===== src/rtl/vending_machine.sv =====
// -----------------------------------------------------------------------------
// vending_machine
//
// Coin-operated vending controller for a single product priced at 15 units.
// It accepts at most one coin per clock (5 or 10 units) and keeps the running
// credit as an FSM state (S0 / S5 / S10). When the credit reaches 15 or more
// it vends and returns to S0 on the same edge. An overpayment of 5 units is
// returned through the change output.
//
// Ports:
//   clk     in   1  system clock, rising-edge active
//   rst     in   1  asynchronous, active-high reset (clears credit, no refund)
//   in      in   2  coin: 00 none, 01 = 5, 10 = 10, 11 invalid (ignored)
//   out     out  1  registered dispense pulse
//   change  out  2  registered change pulse: 00 none, 01 = 5 units back
//                   (10 = 10 units is reserved and never produced)
// -----------------------------------------------------------------------------
module vending_machine (
  input  logic       clk,
  input  logic       rst,
  input  logic [1:0] in,
  output logic       out,
  output logic [1:0] change
);

  typedef enum logic [1:0] {
    S0  = 2'b00,
    S5  = 2'b01,
    S10 = 2'b10
  } state_t;

  localparam logic [1:0] COIN_NONE = 2'b00;
  localparam logic [1:0] COIN_5    = 2'b01;
  localparam logic [1:0] COIN_10   = 2'b10;

  localparam logic [1:0] CHANGE_NONE = 2'b00;
  localparam logic [1:0] CHANGE_5    = 2'b01;

  state_t     state_q, state_d;
  logic       out_q, out_d;
  logic [1:0] change_q, change_d;

  // Next-state and next-output logic. Outputs default to "no vend" so that
  // every non-vending edge clears them. This includes invalid coins and
  // unreachable state encodings.
  always_comb begin
    state_d  = state_q;
    out_d    = 1'b0;
    change_d = CHANGE_NONE;

    case (state_q)
      S0: begin
        if (in == COIN_5) begin
          state_d = S5;
        end else if (in == COIN_10) begin
          state_d = S10;
        end
      end

      S5: begin
        if (in == COIN_5) begin
          state_d = S10;
        end else if (in == COIN_10) begin
          state_d = S0;
          out_d   = 1'b1;
        end
      end

      S10: begin
        if (in == COIN_5) begin
          state_d = S0;
          out_d   = 1'b1;
        end else if (in == COIN_10) begin
          // 20 units paid against a 15-unit price: hand back 5.
          state_d  = S0;
          out_d    = 1'b1;
          change_d = CHANGE_5;
        end
      end

      // The unused encoding (2'b11) falls back to an empty credit with quiet
      // outputs.
      default: begin
        state_d = S0;
      end
    endcase

    // An invalid coin never changes anything. It is handled explicitly, so
    // the hold does not depend on the decode above happening to skip 2'b11.
    if (in != COIN_NONE && in != COIN_5 && in != COIN_10 &&
        (state_q == S0 || state_q == S5 || state_q == S10)) begin
      state_d  = state_q;
      out_d    = 1'b0;
      change_d = CHANGE_NONE;
    end
  end

  // Credit register.
  always_ff @(posedge clk or posedge rst) begin
    if (rst) begin
      state_q <= S0;
    end else begin
      state_q <= state_d;
    end
  end

  // Registered dispense/change pulses.
  always_ff @(posedge clk or posedge rst) begin
    if (rst) begin
      out_q    <= 1'b0;
      change_q <= CHANGE_NONE;
    end else begin
      out_q    <= out_d;
      change_q <= change_d;
    end
  end

  assign out    = out_q;
  assign change = change_q;

endmodule


===== config.mk =====
export PLATFORM = asap7
export DESIGN_NAME = vending_machine
export DESIGN_NICKNAME = d
export VERILOG_FILES = /design/src/rtl/vending_machine.sv
export SDC_FILE = /design/constraint.sdc
export NUM_CORES = 1
export LEC_CHECK = 0
export BUFFER_PORTS_ARGS = -buffer_cell BUFx2_ASAP7_75t_R
export CORE_AREA = 1 1 5.1 5.3
export CORNER = BC
export DETAILED_ROUTE_END_ITERATION = 12
export DIE_AREA = 0 0 6.1 6.3
export PLACE_DENSITY = 0.35
export REMOVE_ABC_BUFFERS = 1
export SYNTH_ARGS = -nofsm -noshare
export SYNTH_HDL_FRONTEND = slang
export SYNTH_SLANG_ARGS = --single-unit

===== constraint.sdc =====
# times in ps, capacitances in fF
create_clock -name clk -period 130 [get_ports clk]
set_input_delay 32.5 -clock clk [delete_from_list [all_inputs] [get_ports clk]]
set_output_delay 32.5 -clock clk [all_outputs]
set_load 2 [all_outputs]

After elaboration in Yosys (flattened, before gate mapping) --
Cells that the tools add are included.
Word-level totals: output and inout bits 3, bits in registers 5, bits of input ports 4, logic and storage cells 34
Cells by class: bitwise gates (word level) 1, eq/ne operators 7, reductions and logical operators 8, muxes and demuxes 15
Operator list (number):
- two-way mux 2 bit | 6
- two-way mux 1 bit | 7
- case mux 2 bit (3 select lines) | 1
- equality test 2 x 1 -> 1 bit, second input constant | 2
- equality test 2 bit, second input constant | 2
- logical AND 1 bit | 3
- != test 3 bit, second input constant | 1
- logical NOT 2 bit | 1
- logical OR 1 bit | 2
- != test 2 x 1 -> 1 bit, second input constant | 1
- != test 2 bit, second input constant | 1
- case mux 1 bit (2 select lines) | 1
- AND reduction 2 bit | 1
- nonzero test 2 bit | 1
- NOT 1 bit | 1

Depth between registers and ports, before layout --
Gate-level depths: netlist of run 1.
word-level depth 6, gate-level depth with buffers 3, mapped depth without buffers 3

Worst setup path before layout of run 1 --
Ideal clock, no wire load.
path type reg-to-reg, start register state_q[0], end register state_q[1], cell stages (with the launch flop) 4, arrival 101.1 ps, clock period less this slack 115.7 ps, buffers on the path 0, slack 14.3 ps, required time 115.5 ps, library setup time 14.5 ps, path through DFFASRHQNx1 > INVx1 > AND4x2 > OR3x2
Between the ends: longest elaborated chain between the ends 6, elaborated cells on any way between the ends 10, those cells by class eq/ne: 3; mux: 1; bitwise: 1; reduce/logical: 5
RTL lines:
- start, declared | RTL line 39 | state_t state_q, state_d;
- start signal, assigned | RTL line 103 | state_q <= state_d;
- equality test 2 x 1 -> 1 bit / logical NOT 2 bit (equally long branches) | RTL line 51, 91
- logical OR 1 bit (2 in a row) | RTL line 91 | (state_q == S0 || state_q == S5 || state_q == S10)) begin
- logical AND 1 bit | RTL line 90 | if (in != COIN_NONE && in != COIN_5 && in != COIN_10 &&
- NOT 1 bit (no source line)
- AND reduction 2 bit (no source line)
Parallel ways exist; a longest one is shown, timed or not. A chain may end at the register's enable or synchronous reset.

Final worst setup path of run 1 --
start register state_q[1], end register out_q, in the netlist out
Between the ends: longest elaborated chain between the ends 5, elaborated cells on any way between the ends 8, those cells by class eq/ne: 2; mux: 2; reduce/logical: 4
RTL lines:
- equality test 2 x 1 -> 1 bit / logical NOT 2 bit (equally long branches) | RTL line 51, 91
- logical OR 1 bit (2 in a row) | RTL line 91
- logical AND 1 bit | RTL line 90
- two-way mux 1 bit * | RTL line 90
- net out_d | RTL line 40 | logic out_q, out_d;
- end signal, assigned | RTL line 113 | out_q <= out_d;
- end, declared | RTL line 40
Mark *: on every way through the listed nets, which the timed path passes. The rest lies on a longest branch.

==> impl_metrics.yaml, run 1 <==
flow_run:
  drv_cap: 0
setup_path:
  worstRegToRegCells: 3
  start_kind: "flip-flop"
  endpoint_kind: "flip-flop"
  r2r_slack_ps: 11
  worstPathArrival_ps: 130
  crit_fanout: 6
  r2r_start: "state_q[1]$_DFFE_PP0P_"
  required_ps: 141
  r2r_end: "out$_DFF_PP0_"
  crit_type: "reg -> reg"
layout:
  ff_latch_area_sq_um: 1.52
  layout_commonest_cell: "BUFx2"
  layout_common_cells: "BUFx2, INVx1, DFFASRHQNx1, TIEHIx1"
  diodes: 0
  final_layout_size_suffix_gt1_share_pct: 35.1
  final_nets: 43
  nFillCells: 95
  area_delta_synth_final_pct: 49.5
  multi_input_area_sq_um: 1.25
timing:
  setup_tns_ps: 0
  worstMarginPinSlew_ps: 37.0
  grt_setup_unrepaired: "false"
  timing.fmax_mhz: 8370
  hold_viol_final: 0
  layout_setup_ws_ps: 10.5
  min_period_ps: 119
  fin_skew_ps: 0.883
  setup_violations: 0
  finalMaxSlewViolations: 0
  max_slew_margin_pct: 88.4
  post-route-period-util_pct: 91.9
clock_network:
  clk_latency_ps: 25
  cts_buffers: 3
  cts_resized: 0
  cts-hold-fix-buffers: 0
  cts.clk_slew.worst_paths_ps: 7
  cts_tree: "built"
  clock_sinks: 4
  postCtsSetupBuffers: 0
  ctsHtreeMaxLevel: 1
  cts_root_buffer: "BUFx2"
  clockBufferDepth: 2
die:
  die_area_sq_um: 38.4
  die_w_microns: 6.10
  ioPinCount: 7
  fp-row-count: 15
  dieHeight_microns: 6.30
  start_util_pct: 19.7
  coreArea_sq_um: 16.4
placed_design:
  portBuffers: 5
  hpwl_microns: 41.9
  gp_congestion: 0.457
  dp_worst_setup_slack_ps: 12.8
routing:
  drt_iter0_markers: 7
  dr.pass1.iters: 2
  totalWireLength_microns: 49
  drc: 0
  ant_nets: 0
  vias: 229
  avgViaCountPerCell: 3.42
  routedWlPerCell_microns: 0.731
min_path:
  hold_class: "in -> async"
power:
  pwr-share-clk_pct: 30.5
  power.leakage_nw: 2.05
  power_frac_comb_pct: 32.8
  p_int_mw: 0.106
  swShare_pct: 32.8
  ir_worst_vdd_v: 0.00494
  p_per_area_nw_per_um2: 32700
  p_seq_share_pct: 36.7
  switchingPower_mw: 0.0519
global_route:
  grt_usage_pct: 1.96
  grt_pass1_wl_microns: 86
  grt_pass1_vias: 228
  grt_remaining_overflow: 0
  grt_max_degree: 7
run_status:
  status: "completed"
logic_synthesis:
  syn_inst: 26
  ys_seq_elements: 4
  avgSynthCellArea_sq_um: 0.125
  ys_warn_count: 1
  yosysUniqueCellTypes: 14
  syn_area_sq_um: 3.24
  yosysSeqAreaShare_pct: 46.8
-- cell usage after synthesis (all sizes together) --
cell       count  area, sq um
AND4           4        0.437
OR2            1       0.0875
TIELO          1       0.0437
NAND2          1       0.0875
AND3           2        0.175
XNOR2          1        0.175
DFFASRHQN      4         1.52
INV            7        0.306
TIEHI          1       0.0437
OR4            1        0.102
BUF            1       0.0729
OR3            2        0.190
-- per-layer routing --
| metal | vias to the layer above | GRT usage [%] | routed length (microns) |
|---|---|---|---|
| M7 | - | 0 | 0 |
| M6 | 0 | 0 | 0 |
| M5 | 0 | 2.29 | 3 |
| M4 | 3 | 1.61 | 7 |
| M3 | 13 | 2.52 | 17 |
| M2 | 115 | 3.71 | 20 |
| M1 | 98 | - | - |
-- registers in the layout (all words and copies together), names as in the netlist --
name and cells:
change 1, out 1, state_q 2
-- power by group through the flow --
| stage | Sequential, mW | Clock, mW | Combinational, mW |
|---|---|---|---|
| 6_report | 0.0581 | 0.0482 | 0.0518 |
| 5_1_grt | 0.0587 | 0.0509 | 0.0545 |
| 4_1_cts | 0.0581 | 0.0489 | 0.0521 |
| 3_5_place_dp | 0.0585 | 0 | 0.0518 |
| 3_3_place_gp | 0.0586 | 0 | 0.0529 |
| 2_1_floorplan | 0.0603 | 0 | 0.0350 |
-- critical path: stages (launching register included) --
cell and delay [ps]:
DFFASRHQNx1 52, INVx1 16, OR4x1 27, NAND2x1 10
-- worst max path at each step --
stage,to,cells past startpoint,start,slack [ps]
3_5_place_dp,out$_DFF_PP0_,3,state_q[1]$_DFFE_PP0P_,13
2_1_floorplan,state_q[1]$_DFFE_PP0P_,3,state_q[0]$_DFFE_PP0P_,14
5_1_grt,out$_DFF_PP0_,3,state_q[1]$_DFFE_PP0P_,7
6_report,out$_DFF_PP0_,3,state_q[1]$_DFFE_PP0P_,11
4_1_cts,out$_DFF_PP0_,3,state_q[1]$_DFFE_PP0P_,11
3_3_place_gp,out$_DFF_PP0_,3,state_q[1]$_DFFE_PP0P_,12
-- cells by family (layout without fill, tap and decap cells) --
logic type    count (synthesis)  in the layout  share of synthesized area [%]
buf+inv                       8             16                           11.7
simple gates                 11             11                           33.3
other cells                   2              5                           2.70
xor+xnor                      1              1                           5.41
flops                         4              4                           46.8
-- final cells by class --
| class | instances | share of cell area (%) |
|---|---|---|
| Sequential cell | 4 | 31.3 |
| Multi-Input combinational cell | 12 | 25.9 |
| Tap cell | 30 | 18.1 |
| Timing Repair Buffer | 6 | 9.34 |
| Inverter | 7 | 6.33 |
| Clock buffer | 3 | 4.52 |
| Tie cell | 5 | 4.52 |
-- through the flow --
stage | total power [mW] | instance area [sq um] | util, % | hold WS (ps) | instances
5_1_grt | 0.164 | 4.84 | 29.5 | 10.4 | 67
6_report | 0.158 | 4.84 | 29.5 | 10.3 | 67
3_3_place_gp | 0.111 | 4.62 | 28.2 | 41.7 | 64
4_1_cts | 0.159 | 4.84 | 29.5 | 10.4 | 67
3_5_place_dp | 0.110 | 4.62 | 28.2 | 41.8 | 64
2_1_floorplan | 0.0953 | 3.30 | - | 27.8 | 28
Note: power is estimated with default switching activity, not from simulation.
==> inputs of run 2 (changes only) <==
--- a/config.mk
+++ b/config.mk
@@ -8,10 +8,10 @@
 export BUFFER_PORTS_ARGS = -buffer_cell BUFx2_ASAP7_75t_R
 export CORE_AREA = 1 1 5.1 5.3
 export CORNER = BC
+export CTS_BUF_LIST = BUFx16f_ASAP7_75t_R
 export DETAILED_ROUTE_END_ITERATION = 12
 export DIE_AREA = 0 0 6.1 6.3
 export PLACE_DENSITY = 0.35
-export REMOVE_ABC_BUFFERS = 1
 export SYNTH_ARGS = -nofsm -noshare
 export SYNTH_HDL_FRONTEND = slang
 export SYNTH_SLANG_ARGS = --single-unit
==> run 2 against run 1 <==
  * Critical path depth is the same
  * Critical endpoint unchanged
  * Worst hold slack gained 1.4 ps
  * Combinational power is essentially flat
  * Critical path type unchanged
  * Largest cell class unchanged
  * Highest routed layer unchanged
==> impl_metrics.yaml, run 2 (synthesis gave the netlist of run 1 again) <==
timing:
  timing.fmax_mhz: 8360
  finalMaxSlewViolations: 0
  grt_setup_unrepaired: "false"
  setup_tns_ps: 0
  fin_skew_ps: 0.587
  worstMarginPinSlew_ps: 39.0
  min_period_ps: 120
  setup_violations: 0
  post-route-period-util_pct: 92.0
  max_slew_margin_pct: 87.8
  hold_viol_final: 0
setup_path:
  r2r_slack_ps: 10
  worstRegToRegCells: 3
  crit_slowest_cell: "DFFASRHQNx1"
  crit_fanout: 6
  required_ps: 141
  r2r_end: "out$_DFF_PP0_"
  crit_type: "reg -> reg"
  worstPathCellList: "INVx1 > OR4x1 > NAND2x1"
  endpoint_kind: "flip-flop"
  max_stage_delay_ps: 51
  start_kind: "flip-flop"
  worstPathArrival_ps: 131
  r2r_start: "state_q[1]$_DFFE_PP0P_"
die:
  fp-row-count: 15
  die_area_sq_um: 38.4
  start_util_pct: 19.7
  coreArea_sq_um: 16.4
  ioPinCount: 7
  dieHeight_microns: 6.30
  die_w_microns: 6.10
layout:
  ff_latch_area_sq_um: 1.52
  final_nets: 43
  nFillCells: 88
  top_register: "state_q"
  diodes: 0
  layout_commonest_cell: "INVx1"
  layout_common_cells: "INVx1, BUFx2, DFFASRHQNx1, TIEHIx1, BUFx16f"
  area_delta_synth_final_pct: 72.5
  multi_input_area_sq_um: 1.25
  post-route-util_pct: 34.0
  final_area_sq_um: 5.58
  final_layout_size_suffix_gt1_share_pct: 35.1
  largest_register_ffs: 2
power:
  switchingPower_mw: 0.0705
  swShare_pct: 19.8
  ir_worst_vdd_v: 0.0197
  power.leakage_nw: 2.90
  power_frac_comb_pct: 14.6
  p_int_mw: 0.285
  p_seq_share_pct: 16.5
  p_per_area_nw_per_um2: 63700
  pwr-share-clk_pct: 68.9
clock_network:
  clockBufferDepth: 2
  ctsHtreeMaxLevel: 1
  postCtsSetupBuffers: 0
  cts_root_buffer: "BUFx16f"
  clk_latency_ps: 26
  clock_sinks: 4
  cts.clk_slew.worst_paths_ps: 5
  cts_buffers: 3
  cts-hold-fix-buffers: 0
  cts_resized: 0
  cts_tree: "built"
global_route:
  grt_usage_pct: 2.18
  grt_pass1_vias: 245
  grt_max_degree: 7
  grt_remaining_overflow: 0
  grt_pass1_wl_microns: 94
routing:
  ant_nets: 0
  dr.pass1.iters: 2
  route.m3.wl_microns: 24
  avgViaCountPerCell: 3.52
  routedWlPerCell_microns: 0.776
  totalWireLength_microns: 52
  drt_iter0_markers: 3
  drc: 0
  vias: 236
  dr_wl_m4_microns: 8
  wl_m2_microns: 16
flow_run:
  drv_cap: 0
placed_design:
  placed_area_sq_um: 4.62
  gp_congestion: 0.457
  hpwl_microns: 44.7
  portBuffers: 5
min_path:
  hold_class: "in -> async"
run_status:
  status: "completed"
-- run 2: layout make-up --
| type | instances | share of cell area [%] |
|---|---|---|
| Sequential cell | 4 | 27.2 |
| Multi-Input combinational cell | 12 | 22.5 |
| Clock buffer | 3 | 17.2 |
| Tap cell | 30 | 15.7 |
| Timing Repair Buffer | 6 | 8.09 |
| Inverter | 7 | 5.48 |
| Tie cell | 5 | 3.92 |
-- run 2: power by group through the flow --
| stage | sequential (mW) | clock, mW | combinational (mW) |
|---|---|---|---|
| after floorplan | 0.0603 | 0 | 0.0356 |
| final | 0.0586 | 0.245 | 0.0520 |
| after CTS | 0.0588 | 0.247 | 0.0522 |
| after detailed placement | 0.0592 | 0 | 0.0519 |
| after global routing | 0.0595 | 0.250 | 0.0547 |
| after global placement | 0.0591 | 0 | 0.0517 |
-- run 2: critical path, delay by kind of cell (launching register included) --
| family | cells | cell delay [ps] |
|---|---|---|
| buffers and inverters | 1 | 16 |
| AND/OR/NAND/NOR | 2 | 37 |
| flip-flops | 1 | 51 |
-- run 2: worst max path at each step --
stage,cells past startpoint,startpoint,endpoint
after floorplan,3,state_q[0]$_DFFE_PP0P_,state_q[1]$_DFFE_PP0P_
after global placement,3,state_q[1]$_DFFE_PP0P_,out$_DFF_PP0_
after detailed placement,3,state_q[1]$_DFFE_PP0P_,out$_DFF_PP0_
after CTS,3,state_q[1]$_DFFE_PP0P_,out$_DFF_PP0_
after global routing,3,state_q[1]$_DFFE_PP0P_,out$_DFF_PP0_
final,3,state_q[1]$_DFFE_PP0P_,out$_DFF_PP0_
-- run 2: through the flow --
stage                     power [mW]  worst slack, ps  hold WS, ps  cells
after floorplan               0.0959             14.3         27.8     29
after global placement         0.111             11.9         41.8     64
after detailed placement       0.111             10.9         41.7     64
after CTS                      0.358             10.4         11.5     67
after global routing           0.364             6.53         11.5     67
final                          0.356             10.4         11.7     67
-- run 2: per-layer routing --
| layer | vias up | part of all wire (%) | track usage, % |
|---|---|---|---|
| M2 | 124 | 31 | 3.29 |
| M4 | 3 | 15 | 1.61 |
| M3 | 11 | 46 | 3.74 |
| M5 | 0 | 5.8 | 2.29 |
| M7 | - | 0 | 0 |
| M6 | 0 | 0 | 0 |
| M1 | 98 | - | - |
==> inputs of run 3 (changes only) <==
--- a/config.mk
+++ b/config.mk
@@ -6,11 +6,11 @@
 export NUM_CORES = 1
 export LEC_CHECK = 0
 export BUFFER_PORTS_ARGS = -buffer_cell BUFx2_ASAP7_75t_R
-export CORE_AREA = 1 1 5.1 5.3
+export CORE_AREA = 1.5 1.5 5.6 5.8
 export CORNER = BC
 export CTS_BUF_LIST = BUFx16f_ASAP7_75t_R
 export DETAILED_ROUTE_END_ITERATION = 12
-export DIE_AREA = 0 0 6.1 6.3
+export DIE_AREA = 0 0 7.1 7.3
 export PLACE_DENSITY = 0.35
 export SYNTH_ARGS = -nofsm -noshare
 export SYNTH_HDL_FRONTEND = slang
==> run 3 against run 2 <==
  * Final cell count stayed put
  * Wire length is 7.7% higher
  * Non-clock buffer count is the same
  * Via count stayed put
  * Maximum frequency is 0.28% higher
  * Worst hold slack got worse by 0.20 ps
  * Clock-buffer cell count unchanged
  * Register-to-register slack hardly changed
  * First-iteration DRC count rose by 67%
  * Die area increased by 35%
  * Core utilization unchanged
  * Combinational power about the same
  * Largest cell class unchanged
==> impl_metrics.yaml, run 3 (synthesis gave the netlist of run 1 again) <==
timing:
  max_slew_margin_pct: 88.1
  timing.fmax_mhz: 8380
  post-route-period-util_pct: 91.7
  grt_setup_unrepaired: "false"
  hold_viol_final: 0
  setup_violations: 0
  fin_skew_ps: 0.831
  worstMarginPinSlew_ps: 37.9
  finalMaxSlewViolations: 0
  min_period_ps: 119
  setup_tns_ps: 0
clock_network:
  clk_latency_ps: 26
  cts-hold-fix-buffers: 0
  postCtsSetupBuffers: 0
  cts.clk_slew.worst_paths_ps: 5
  cts_tree: "built"
  clock_sinks: 4
  cts_resized: 0
  ctsHtreeMaxLevel: 1
  cts_buffers: 3
  clockBufferDepth: 2
  cts_root_buffer: "BUFx16f"
layout:
  layout_commonest_cell: "INVx1"
  layout_common_cells: "INVx1, BUFx2, DFFASRHQNx1, TIEHIx1, BUFx16f"
  final_nets: 43
  area_delta_synth_final_pct: 72.5
  diodes: 0
  largest_register_ffs: 2
  top_register: "state_q"
  final_area_sq_um: 5.58
  final_layout_size_suffix_gt1_share_pct: 35.1
setup_path:
  worstPathCellList: "INVx1 > OR4x1 > NAND2x1"
  crit_type: "reg -> reg"
  required_ps: 141
  path_buf_inv: 1
  path_delay_family: "flip-flops"
  worstPathArrival_ps: 131
  max_stage_delay_ps: 52
  start_kind: "flip-flop"
  endpoint_kind: "flip-flop"
  crit_slowest_cell: "DFFASRHQNx1"
  crit_fanout: 6
power:
  power.leakage_nw: 2.90
  p_per_area_nw_per_um2: 63800
  ir_worst_vdd_v: 0.0118
min_path:
  hold_class: "in -> async"
global_route:
  grt_pass1_wl_microns: 94
  grt_remaining_overflow: 0
  grt_max_degree: 7
  grt_pass1_vias: 217
  grt_usage_pct: 1.60
placed_design:
  gp_congestion: 0.463
  placed_area_sq_um: 4.62
  portBuffers: 5
  hpwl_microns: 48.3
die:
  dieHeight_microns: 7.30
  fp-row-count: 15
  coreArea_sq_um: 16.4
  start_util_pct: 19.7
  ioPinCount: 7
  die_area_sq_um: 51.8
  die_w_microns: 7.10
routing:
  routedWlPerCell_microns: 0.836
  ant_nets: 0
  drt_iter0_markers: 5
  avgViaCountPerCell: 3.52
  drc: 0
  vias: 236
  dr.pass1.iters: 2
  totalWireLength_microns: 56
run_status:
  status: "completed"
flow_run:
  drv_cap: 0
==> run 3: cell counts in the layout (fill, tap and decap cells not counted) <==
No cell type changed its count.
==> run 3: stage by stage <==
stage          utilization [%]  power [mW]  cells  worst slack (ps)  hold WS [ps]
6_report                  34.0       0.356     67              10.7          11.5
3_3_place_gp              28.2       0.111     64              12.6          41.8
5_1_grt                   34.0       0.364     67              7.54          11.3
2_1_floorplan                -      0.0959     29              14.3          27.8
4_1_cts                   34.0       0.358     67              11.3          11.3
3_5_place_dp              28.2       0.111     64              12.8          41.8
==> run 3: path summary, 6_finish.rpt <==
path / end / cells past startpoint / slack, ps / start
setup / recovery: out$_DFF_PP0_ / 3 / 11 / state_q[1]$_DFFE_PP0P_
hold / removal: state_q[1]$_DFFE_PP0P_ / 2 / 11 / rst
setup reg to reg: out$_DFF_PP0_ / 3 / 11 / state_q[1]$_DFFE_PP0P_
hold reg to reg: out$_DFF_PP0_ / 2 / 55 / state_q[1]$_DFFE_PP0P_
max in group asynchronous: change[0]$_DFF_PP0_ / 2 / 111 / rst
min in group clk: change[0]$_DFF_PP0_ / 2 / 25 / in[1]
==> run 3: area by class of cell <==
| type | count | area (sq um) |
|---|---|---|
| multi-input cells | 12 | 1.25 |
| well taps | 30 | 0.875 |
| fillers | 95 | 10.8 |
| repair buffers | 6 | 0.452 |
| tie cells | 5 | 0.219 |
| clock buffers | 3 | 0.962 |
| inverters | 7 | 0.306 |
| flip-flops and latches | 4 | 1.52 |
==> run 3: power breakdown <==
part           switching [mW]  internal [mW]  leakage (nW)
sequential            0.00879         0.0496         0.427
combinational          0.0255         0.0265          1.49
clock                  0.0368          0.209         0.978
==> run 3: layer usage <==
layer	global-route usage, %	wire, microns
M2	2.53	21
M3	2.40	23
M7	0	0
M4	1.70	9
M5	1.53	2
M6	0	0
